$ cat src/rtl/pc_pkg.sv
// Shared constants and the operation encoding for the program counter.
package pc_pkg;

  localparam int unsigned PC_WIDTH       = 16;
  localparam int unsigned PC_RESET_VALUE = 0;

  typedef enum logic [1:0] {
    OP_HOLD,
    OP_INC,
    OP_LOAD,
    OP_RESET
  } pc_op_t;

endpackage

$ cat src/rtl/pc_incrementer.sv
// Combinational WIDTH-bit +1; carry-out is set only when the input is all-ones.
module pc_incrementer #(
  parameter int unsigned WIDTH = 16
) (
  input  logic [WIDTH-1:0] i_value,
  output logic [WIDTH-1:0] o_sum,
  output logic             o_carry
);

  logic [WIDTH:0] w_full;

  assign w_full  = {1'b0, i_value} + (WIDTH + 1)'(1);
  assign o_sum   = w_full[WIDTH-1:0];
  assign o_carry = w_full[WIDTH];

endmodule

$ cat src/rtl/program_counter.sv
// Registered program counter: priority reset > load > increment > hold.
// Define PC_WRAP_FLAG_EN to add the registered `wrap` output.
module program_counter
  import pc_pkg::*;
#(
  parameter int unsigned WIDTH = PC_WIDTH
) (
  input  logic             clk,
  input  logic             reset,
  input  logic [WIDTH-1:0] in,
  input  logic             load,
  input  logic             inc,
`ifdef PC_WRAP_FLAG_EN
  output logic             wrap,
`endif
  output logic [WIDTH-1:0] out
);

  logic [WIDTH-1:0] r_out;
  logic [WIDTH-1:0] w_out_next;
  logic [WIDTH-1:0] w_inc_sum;
  logic             w_inc_carry;
  pc_op_t           w_op;

  pc_incrementer #(
    .WIDTH (WIDTH)
  ) u_incrementer (
    .i_value (r_out),
    .o_sum   (w_inc_sum),
    .o_carry (w_inc_carry)
  );

  // Reset appears in the decode for completeness; the register also clears asynchronously.
  always_comb begin
    w_op = OP_HOLD;
    if (reset)     w_op = OP_RESET;
    else if (load) w_op = OP_LOAD;
    else if (inc)  w_op = OP_INC;
  end

  always_comb begin
    w_out_next = r_out;
    case (w_op)
      OP_RESET: w_out_next = WIDTH'(PC_RESET_VALUE);
      OP_LOAD:  w_out_next = in;
      OP_INC:   w_out_next = w_inc_sum;
      default:  w_out_next = r_out;
    endcase
  end

  always_ff @(posedge clk or posedge reset) begin
    if (reset) r_out <= WIDTH'(PC_RESET_VALUE);
    else       r_out <= w_out_next;
  end

  assign out = r_out;

`ifdef PC_WRAP_FLAG_EN
  logic r_wrap;

  // Only an increment out of all-ones raises the flag; a load of zero does not.
  always_ff @(posedge clk or posedge reset) begin
    if (reset) r_wrap <= 1'b0;
    else       r_wrap <= (w_op == OP_INC) && w_inc_carry;
  end

  assign wrap = r_wrap;
`else
  logic w_unused_carry;
  assign w_unused_carry = w_inc_carry;
`endif

endmodule

$ cat config.mk
export PLATFORM = ihp-sg13g2
export DESIGN_NAME = program_counter
export DESIGN_NICKNAME = d
export VERILOG_FILES = /design/src/rtl/pc_pkg.sv /design/src/rtl/pc_incrementer.sv /design/src/rtl/program_counter.sv
export SDC_FILE = /design/constraint.sdc
export NUM_CORES = 1
export LEC_CHECK = 0
export ABC_CLOCK_PERIOD_IN_PS = 2990
export BUFFER_PORTS_ARGS = -buffer_cell sg13g2_buf_2
export CAP_MARGIN = 20
export CORE_UTILIZATION = 55
export CTS_BUF_LIST = sg13g2_buf_8
export DETAILED_ROUTE_END_ITERATION = 10
export PLACE_DENSITY = 0.89
export SYNTH_ARGS = -nofsm -noshare
export SYNTH_HDL_FRONTEND = slang
export SYNTH_HIERARCHICAL = 1
export SYNTH_SLANG_ARGS = --single-unit
$ cat constraint.sdc
create_clock -name clk -period 2.99 [get_ports clk]
set_input_delay 0.1495 -clock clk [delete_from_list [all_inputs] [get_ports clk]]
set_output_delay 0.1495 -clock clk [all_outputs]
set_load 0.05 [all_outputs]
==> run summary, run 1 <==
SETUP PATH
--------------------------------------------------------------------------------
Data arrival, critical path                                              1420 ps
Kind of cell adding the most delay to the critical path             simple AND/OR/NAND/NOR gates
Cells traversed along the worst timing path                         nand4_1 -> nor4_1 -> xor2_1 -> mux2_1 -> o21ai_1 -> nor2_1
Buffers and inverters on the worst path                                        0
Critical path origin                                                      out[4]
Biggest fanout along the worst timing path                                     8
Category of the critical setup timing path                          flop to flop
Critical Path RT                                                         3010 ps
Launch instance of the worst register-to-register path                    out[4]
Worst Setup End Kind                                                        flop
Max stage delay cell, worst path                                    sg13g2_nand4_1
Nature of the critical path startpoint                                      flop
Largest stage delay on the critical path                                  370 ps

TIMING
--------------------------------------------------------------------------------
Worst-case hold slack                                                   245.1 ps
Achievable frequency                                                  0.7144 GHz
Final-report max-slew violation count                                          0
Share of the clock period used by the worst path after layout             46.82%
Number of hold violations in the final report                                  0
Transition at the pin with the smallest max-transition slack            401.4 ps
Max-fanout violation count                                                     0
Unrepaired setup endpoints after global routing                               no
Fin Clk Skew                                                           0.8187 ps
Total Negative Setup Slacks                                                 0 ps
Count of endpoints failing setup in the final report                           0
Tmin final                                                               1400 ps
Max_slew headroom                                                         83.99%

HOLD PATH
--------------------------------------------------------------------------------
Worst hold path class                                               primary input to flop
Launch point of the worst hold path                                        in[2]

GLOBAL ROUTE
--------------------------------------------------------------------------------
Overall overflow remaining after global route                                  0
Metal3 Usage GRT                                                          7.611%
Wire length of the first global-routing pass                            6.048 mm
Via count of the first global-routing pass                                   984
Busiest metal layer after global routing                                  Metal2
Largest net degree at the start of global routing                              9
Metal4 Track Usage GR                                                         0%
Number of antenna violations at the first check in global routing              0
Metal2 layer usage reported by global route                               17.98%
Combined global-route utilization of all metal layers                     6.030%

PLACED DESIGN
--------------------------------------------------------------------------------
Detailed Place HPWL                                                     3.039 mm
Routability-driven placement congestion ratio                             0.4589
Count of buffers from port buffering                                          35

POWER
--------------------------------------------------------------------------------
Leakage dissipation                                                     96.25 nW
Cell Int Power                                                          473.9 uW
Switching power of the nets                                             128.0 uW
Combinational share of power                                               16.7%
Sequential group share of total power                                      53.3%
Pwr/cell area                                                       244.9 nW/um^2
Fraction of power spent switching nets                                    21.26%
Clock power share                                                          30.1%
Worst IR Drop VDD                                                        2864 uV

CLOCK NETWORK
--------------------------------------------------------------------------------
Clock net sink count                                                          16
CTS Root Buffer Type                                                sg13g2_buf_8
Latest clock arrival within the worst-skew pair                           140 ps
Post-CTS Setup Repair Bufs                                                     0
Hold bufs inserted after CTS                                                   0
Number of levels the H-tree was split into                                     2
Clock buffer count from CTS                                                    5
Clock buffer depth                                                             2
TritonCTS clock tree                                                       built
Clock-pin slew on the worst setup and hold paths                           20 ps
Count of instances resized after the clock tree is built                       0

YOSYS
--------------------------------------------------------------------------------
Mapped Cells                                                                 130
Average instance area after synthesis                                 16.27 um^2
Yosys warning count                                                            4
Synthesized cell area                                                  2116 um^2
Synthesized net count                                                        150

DRT
--------------------------------------------------------------------------------
Vias post-DR                                                                 978
Number of DRC markers in iteration 0                                          86
Final antenna-violating net count                                              0
Number of vias per cell                                                    5.719
Post-detailed-routing wire length                                       3.841 mm
Total DRC errors in the routed layout                                          0
Average wire per standard cell                                          22.46 um
Total iterations of the first detailed-routing run                             4

FLOORPLAN
--------------------------------------------------------------------------------
Num ports                                                                     36
Well tap count                                                                 0
Standard-cell row count                                                       16
Starting Density                                                          56.93%
Placeable core region                                                  3716 um^2
Chip width                                                              97.02 um
Height of the die                                                       97.02 um
Overall die area                                                       9413 um^2

OUTCOME
--------------------------------------------------------------------------------
Status                                                                 completed

CELLS AND AREA
--------------------------------------------------------------------------------
Count of inserted antenna diode cells                                          0
Number of nets in the final layout                                           193
Area delta synth->final                                                   16.21%
Fillers                                                                      183
Max FFs per register                                                          16
Fraction of final layout cells with drive strength greater than 1         27.49%

JOB
--------------------------------------------------------------------------------
Max-cap violations                                                             0

## layout make-up
| cell class | instances | area, um^2 | share of cell area [%] |
|---|---|---|---|
| Multi-Input combinational cell | 100 | 1138 | 46.27 |
| Sequential cell | 16 | 783.8 | 31.88 |
| Inverter | 4 | 21.77 | 0.8856 |
| Timing Repair Buffer | 46 | 397.4 | 16.16 |
| Clock buffer | 5 | 117.9 | 4.797 |
## power groups by stage
stage               clock (mW)  sequential (mW)  combinational [mW]
finish                   0.181            0.321               0.100
global route             0.194            0.322               0.108
CTS                      0.184            0.320               0.101
detailed placement           0            0.322               0.100
global placement             0            0.321              0.0985
floorplan                    0            0.345              0.0537
## per-stage QoR
step                total power [mW]  cells  utilization (%)  cell area (um^2)  worst slack (ps)
floorplan                     0.3983    130                -              2116              1703
global placement              0.4196    166            62.99              2341              1689
detailed placement            0.4226    166            62.99              2341              1624
CTS                           0.6055    171            66.16              2459              1618
global route                  0.6241    171            66.16              2459              1476
finish                        0.6020    171            66.16              2459              1590
## layout by cell type, fill, tap and decap left out, types with 4 or more instances in the layout
cell,n
sg13g2_nand2_1,4
sg13g2_nand2b_1,16
sg13g2_o21ai_1,16
sg13g2_dfrbpq_1,16
sg13g2_nand4_1,4
sg13g2_buf_8,5
sg13g2_buf_2,35
sg13g2_buf_1,11
sg13g2_xnor2_1,8
sg13g2_inv_1,4
sg13g2_mux2_1,10
sg13g2_nor2_1,17
sg13g2_xor2_1,7
sg13g2_nand3_1,4
sg13g2_mux2_2,6
## layer usage
metal   part of all wire [%]  wire length [um]  vias to the layer above
Metal4                  0.94                36                        0
Metal5                     0                 0                        -
Metal3                    36              1397                       12
Metal2                    63              2407                      427
Metal1                     -                 -                      539
## path summary, 6_finish.rpt
kind                           end  depth (start not counted)  slack, ps
hold reg to reg            out[14]                          3        480
min in group asynchronous   out[4]                          3        480
setup reg to reg           out[13]                          6       1590
max in group asynchronous  out[13]                          3       2470
setup / recovery           out[13]                          6       1590
hold / removal              out[2]                          4        250
## tightest hold or removal path: cells and delay by family
kind	cells	cell delay, ps
and+or+nand+nor	2	100
AOI/OAI and AO/OA	1	40
buffers and inverters	1	50
Note: power is estimated with default switching activity, not from simulation.
==> run 2, diff against run 1 <==
- ABC_CLOCK_PERIOD_IN_PS: 2990 -> 1200
- CORE_UTILIZATION: 55 -> 50
- PLACE_DENSITY: 0.89 -> 0.85
- clock period: 2.99 -> 1.2 ns (I/O delays scaled with it)
==> run 2 against run 1 <==
Against the previous run:
- the run now ends with negative setup slack unresolved
- global-route usage grew 0.34 points
- clock skew increased by 2.4 ps
- cell count up 7.0%
- worst setup slack worse by 1600 ps
- first-iteration DRC count decreased by 38%
- via count increased by 9.7%
- critical endpoint unchanged
==> run summary, run 2 (synthesis results as in run 1) <==
OUTCOME
--------------------------------------------------------------------------------
Status                                                              finished with violations
Violated checks                                                     negative setup slack

CLOCK NETWORK
--------------------------------------------------------------------------------
Clock buffer count from CTS                                                    5
Clock net sink count                                                          16
Number of levels the H-tree was split into                                     2
Latest clock arrival within the worst-skew pair                           140 ps
CTS Root Buffer Type                                                sg13g2_buf_8
Clock-pin slew on the worst setup and hold paths                           20 ps
TritonCTS clock tree                                                       built
Clock buffer depth                                                             2

DRT
--------------------------------------------------------------------------------
Metal4 routed WL                                                          247 um
Metal3 routed wirelength                                                1.718 mm
Average wire per standard cell                                          25.17 um
Total iterations of the first detailed-routing run                             4
Total DRC errors in the routed layout                                          0
Number of DRC markers in iteration 0                                          53
Final antenna-violating net count                                              0
Post-detailed-routing wire length                                       4.606 mm
Number of vias per cell                                                    5.863
Wire length the detailed router placed on Metal2                        2.640 mm
Vias post-DR                                                                1073

SETUP PATH
--------------------------------------------------------------------------------
Biggest fanout along the worst timing path                                     8
Category of the critical setup timing path                          flop to flop
Kind of cell adding the most delay to the critical path             simple AND/OR/NAND/NOR gates
Critical Path RT                                                         1210 ps
WP depth                                                                       7
Worst R2R Setup Slack                                                     -30 ps
Max stage delay cell, worst path                                    sg13g2_nor4_1
Cells traversed along the worst timing path                         nand4_1 -> buf_2 -> nor4_1 -> xor2_1 -> mux2_1 -> o21ai_1 -> nor2_1
Worst setup path endpoint                                                out[13]
Largest stage delay on the critical path                                  250 ps
Nature of the critical path startpoint                                      flop
Launch instance of the worst register-to-register path                    out[7]
Critical path origin                                                      out[7]
Number of cells traversed by the worst register-to-register path               7
FF-to-FF End                                                             out[13]
Worst Setup End Kind                                                        flop
Data arrival, critical path                                              1240 ps
Buffers and inverters on the worst path                                        1

FLOORPLAN
--------------------------------------------------------------------------------
Num ports                                                                     36
Starting Density                                                          54.38%
Chip width                                                              100.0 um
Well tap count                                                                 0
Standard-cell row count                                                       16
Height of the die                                                       100.0 um
Overall die area                                                      10010 um^2
Placeable core region                                                  3890 um^2

TIMING
--------------------------------------------------------------------------------
Achievable frequency                                                  0.8109 GHz
Worst Setup Slack, final                                               -33.20 ps
Final-report max-slew violation count                                          0
Transition at the pin with the smallest max-transition slack            250.4 ps
Tmin final                                                               1233 ps
Share of the clock period used by the worst path after layout             102.8%
Max_slew headroom                                                         90.01%
Unrepaired setup endpoints after global routing                              yes
Fin Clk Skew                                                            3.189 ps
Count of endpoints failing setup in the final report                           2
Max-fanout violation count                                                     0
Number of hold violations in the final report                                  0

CELLS AND AREA
--------------------------------------------------------------------------------
Number of nets in the final layout                                           202
Max FFs per register                                                          16
Most used cells in the layout excluding fill and tap cells          sg13g2_buf_2 (38), sg13g2_nor2_1 (17), sg13g2_nand2b_1 (16), sg13g2_o21ai_1 (16), sg13g2_buf_1 (14)
Count of inserted antenna diode cells                                          0
Area delta synth->final                                                   23.50%
Commonest non-fill, non-tap cell in the layout                      sg13g2_buf_2
Final Instance Area                                                    2613 um^2
Final core utilization                                                    67.16%
Fraction of final layout cells with drive strength greater than 1         36.61%

PLACED DESIGN
--------------------------------------------------------------------------------
Routability-driven placement congestion ratio                             0.5024
Count of buffers from port buffering                                          35
Post-place instance area                                               2422 um^2
DP Worst Slack                                                         -19.08 ps
Detailed Place HPWL                                                     3.505 mm

POWER
--------------------------------------------------------------------------------
Sequential group share of total power                                      51.6%
Combinational share of power                                               18.0%
Pwr/cell area                                                       592.2 nW/um^2
Leakage dissipation                                                     98.88 nW
Worst IR Drop VDD                                                        7966 uV
Fraction of power spent switching nets                                    21.90%
PnR Total Power                                                         1.547 mW
Switching power of the nets                                             338.8 uW
Clock power share                                                          30.4%
Cell Int Power                                                          1.208 mW

GLOBAL ROUTE
--------------------------------------------------------------------------------
Overall overflow remaining after global route                                  0
Wire length of the first global-routing pass                            6.717 mm
Number of antenna violations at the first check in global routing              0
Via count of the first global-routing pass                                  1027
Largest net degree at the start of global routing                              9
Combined global-route utilization of all metal layers                     6.367%

HOLD PATH
--------------------------------------------------------------------------------
Worst hold path class                                               primary input to flop
Launch point of the worst hold path                                       in[11]
Min-Delay Path Depth                                                           4

JOB
--------------------------------------------------------------------------------
Max-cap violations                                                             0

==> run 2: metal layers <==
metal	global-route usage, %	part of all wire, %	vias up
Metal5	0	0	-
Metal4	0	5.4	0
Metal3	9.046	37	27
Metal2	17.47	57	486
Metal1	-	-	560
==> run 2: power groups by stage <==
| stage | Sequential, mW | Clock, mW | Combinational, mW |
|---|---|---|---|
| after global routing | 0.803 | 0.503 | 0.298 |
| after CTS | 0.797 | 0.475 | 0.273 |
| after floorplan | 0.868 | 0 | 0.134 |
| after detailed placement | 0.802 | 0 | 0.270 |
| after global placement | 0.800 | 0 | 0.261 |
| final | 0.799 | 0.470 | 0.279 |
==> run 2: worst reg2reg max path, stage by stage (launching register included) <==
cell             delay [ps]
sg13g2_dfrbpq_2         200
sg13g2_nand4_1          110
sg13g2_buf_2            150
sg13g2_nor4_1           250
sg13g2_xor2_1           160
sg13g2_mux2_1           110
sg13g2_o21ai_1           60
sg13g2_nor2_1            60
==> run 2: layout make-up <==
type / instances / area, um^2
Multi-Input combinational cell: 100 / 1154
Fill cell: 188 / 1277
Sequential cell: 16 / 803.8
Clock buffer: 5 / 117.9
Clock inverter: 3 / 16.33
Timing Repair Buffer: 55 / 499.0
Inverter: 4 / 21.77
==> run 2: worst min path at each step <==
stage | slack (ps) | to
after global placement | 290 | out[3]
after CTS | 150 | out[11]
after global routing | 150 | out[5]
after floorplan | 220 | out[10]
final | 150 | out[11]
after detailed placement | 290 | out[11]
==> run 2: what timing repair did <==
item                       4_1_cts  5_1_grt
setup buffers                    0        1
resized for setup                2        7
pin swaps                        1        5
hold buffers                     0        0
setup endpoints to repair        1        8
==> run 2: per-stage QoR <==
step | TNS, ps | hold WS (ps) | std cells
after floorplan | 0 | 217.8 | 130
final | -41.66 | 152.1 | 183
after global placement | 0 | 290.9 | 174
after detailed placement | -19.08 | 294.4 | 174
after CTS | 0 | 147.7 | 182
after global routing | -246.6 | 152.1 | 183
==> run 3, diff against run 2 <==
- ABC_AREA: not set -> 1
- CORE_UTILIZATION: 50 -> 51
==> run 3 against run 2 <==
Against the previous run:
- the run still ends with negative setup slack unresolved
- routed wire length rose by 6.0%
- worst setup slack got worse by 230 ps
- count of clock-buffer cells in the layout did not move
- non-clock buffer count rose by 22
- sequential power barely moved
- die area rose by 6.8%
- area after synthesis rose by 13%
- clock power barely moved
- clock skew fell by 1.8 ps
- largest power group unchanged
==> run summary, run 3 <==
TIMING
--------------------------------------------------------------------------------
Total Negative Setup Slacks                                             -1614 ps
Worst-case hold slack                                                   157.1 ps
Achievable frequency                                                  0.6845 GHz
Max-fanout violation count                                                     0
Final-report max-slew violation count                                          0
Tmin final                                                               1461 ps
Max_slew headroom                                                         92.47%
Worst Setup Slack, final                                               -260.9 ps
Transition at the pin with the smallest max-transition slack            188.9 ps
Unrepaired setup endpoints after global routing                              yes
Number of hold violations in the final report                                  0
Count of endpoints failing setup in the final report                           8
Fin Clk Skew                                                            1.390 ps
Share of the clock period used by the worst path after layout             121.7%

YOSYS
--------------------------------------------------------------------------------
Synthesized net count                                                        232
Mapped Cells                                                                 212
Average instance area after synthesis                                 11.25 um^2
Synthesized cell area                                                  2384 um^2
Yosys warning count                                                            4

PLACED DESIGN
--------------------------------------------------------------------------------
Routability-driven placement congestion ratio                             0.4976
Count of buffers from port buffering                                          35
Placed cell count                                                            273
DP Worst Slack                                                         -202.0 ps
Detailed Place HPWL                                                     3.757 mm
Post-place instance area                                               2811 um^2

DRT
--------------------------------------------------------------------------------
Metal4 routed WL                                                           90 um
Number of DRC markers in iteration 0                                          73
Final antenna-violating net count                                              0
Total DRC errors in the routed layout                                          0
Wire length the detailed router placed on Metal2                        2.700 mm
Vias post-DR                                                                1394
Average wire per standard cell                                          16.96 um
Post-detailed-routing wire length                                       4.884 mm
Number of vias per cell                                                    4.840
Total iterations of the first detailed-routing run                             4
Metal3 routed wirelength                                                2.093 mm

FLOORPLAN
--------------------------------------------------------------------------------
Height of the die                                                       103.4 um
Starting Density                                                          54.82%
Well tap count                                                                 0
Overall die area                                                      10690 um^2
Placeable core region                                                  4349 um^2
Standard-cell row count                                                       17
Chip width                                                              103.4 um
Num ports                                                                     36

SETUP PATH
--------------------------------------------------------------------------------
Biggest fanout along the worst timing path                                     3
Category of the critical setup timing path                          flop to flop
Launch instance of the worst register-to-register path                    out[1]
Critical Path RT                                                         1230 ps
Number of cells traversed by the worst register-to-register path              14
Data arrival, critical path                                              1490 ps
Worst Setup End Kind                                                        flop
Nature of the critical path startpoint                                      flop
Worst R2R Setup Slack                                                    -260 ps
FF-to-FF End                                                             out[14]

CELLS AND AREA
--------------------------------------------------------------------------------
Final core utilization                                                    70.55%
Number of standard cells in the final layout excluding fillers               288
Number of nets in the final layout                                           307
Fraction of final layout cells with drive strength greater than 1         23.26%
Max FFs per register                                                          16
Final Instance Area                                                    3068 um^2
Count of inserted antenna diode cells                                          0
Most used cells in the layout excluding fill and tap cells          sg13g2_inv_1 (58), sg13g2_nand2_1 (58), sg13g2_buf_2 (38)
Area delta synth->final                                                   28.69%

GLOBAL ROUTE
--------------------------------------------------------------------------------
Combined global-route utilization of all metal layers                     6.823%
Overall overflow remaining after global route                                  0
Largest net degree at the start of global routing                              9
Number of antenna violations at the first check in global routing              0
Wire length of the first global-routing pass                            8.013 mm
Via count of the first global-routing pass                                  1335

CLOCK NETWORK
--------------------------------------------------------------------------------
Clock buffer count from CTS                                                    5
Latest clock arrival within the worst-skew pair                           140 ps
Clock-pin slew on the worst setup and hold paths                           30 ps
Hold bufs inserted after CTS                                                   0
Clock net sink count                                                          16
TritonCTS clock tree                                                       built
Number of levels the H-tree was split into                                     2
CTS Root Buffer Type                                                sg13g2_buf_8
Clock buffer depth                                                             2

HOLD PATH
--------------------------------------------------------------------------------
Min-Delay Path Depth                                                           5
Worst hold path class                                               primary input to flop
Destination of the worst hold path                                       out[12]
Launch point of the worst hold path                                       in[12]

OUTCOME
--------------------------------------------------------------------------------
Violated checks                                                     negative setup slack
Status                                                              finished with violations

POWER
--------------------------------------------------------------------------------
Leakage dissipation                                                     95.93 nW
PnR Total Power                                                         1.589 mW
Worst IR Drop VDD                                                        6191 uV
Pwr/cell area                                                       517.9 nW/um^2

JOB
--------------------------------------------------------------------------------
Max-cap violations                                                             0

run 3: worst max path at each step:
| stage | from | end | slack [ps] | depth (start not counted) |
|---|---|---|---|---|
| 5_1_grt | out[1] | out[15] | -400 | 15 |
| 3_3_place_gp | out[2] | out[15] | -140 | 15 |
| 3_5_place_dp | out[2] | out[15] | -200 | 15 |
| 2_1_floorplan | out[1] | out[14] | -500 | 13 |
| 4_1_cts | out[1] | out[15] | -200 | 15 |
| 6_report | out[1] | out[14] | -260 | 14 |
run 3: timing repair:
action                                  4_1_cts  5_1_grt
pin swaps                                     0        1
hold endpoints to repair                      0        0
resized for setup                             9        7
setup buffers                                 7        3
endpoints found under the setup margin        7        8
run 3: where the power goes:
| group | total [mW] | switching (mW) | internal (mW) |
|---|---|---|---|
| Sequential | 0.799 | 0.0237 | 0.776 |
| Combinational | 0.318 | 0.206 | 0.112 |
| Clock | 0.472 | 0.158 | 0.314 |
run 3: critical path, cell delays in order, from the launching register on:
cell	delay [ps]
sg13g2_dfrbpq_2	180
sg13g2_nand2_2	60
sg13g2_nor3_2	100
sg13g2_nand4_1	160
sg13g2_nor3_2	120
sg13g2_nand4_1	120
sg13g2_buf_2	120
sg13g2_nor3_2	110
sg13g2_xor2_1	130
sg13g2_inv_1	50
sg13g2_nand2_2	40
sg13g2_nand2_2	50
sg13g2_nand2_2	40
sg13g2_nand2_2	40
sg13g2_inv_1	30
run 3: layer usage:
metal   track usage (%)  vias up  part of all wire (%)
Metal3            10.36       22                    43
Metal5                0        -                     0
Metal2            17.79      586                    55
Metal4           0.1372        0                   1.8
Metal1                -      786                     -
run 3: cell type report:
class,count,area (um^2)
clock buffers,5,117.9
clock inverters,3,16.33
fillers,237,1281
inverters,58,321.1
multi-input cells,129,1161
flip-flops and latches,16,791.1
repair buffers,77,660.4
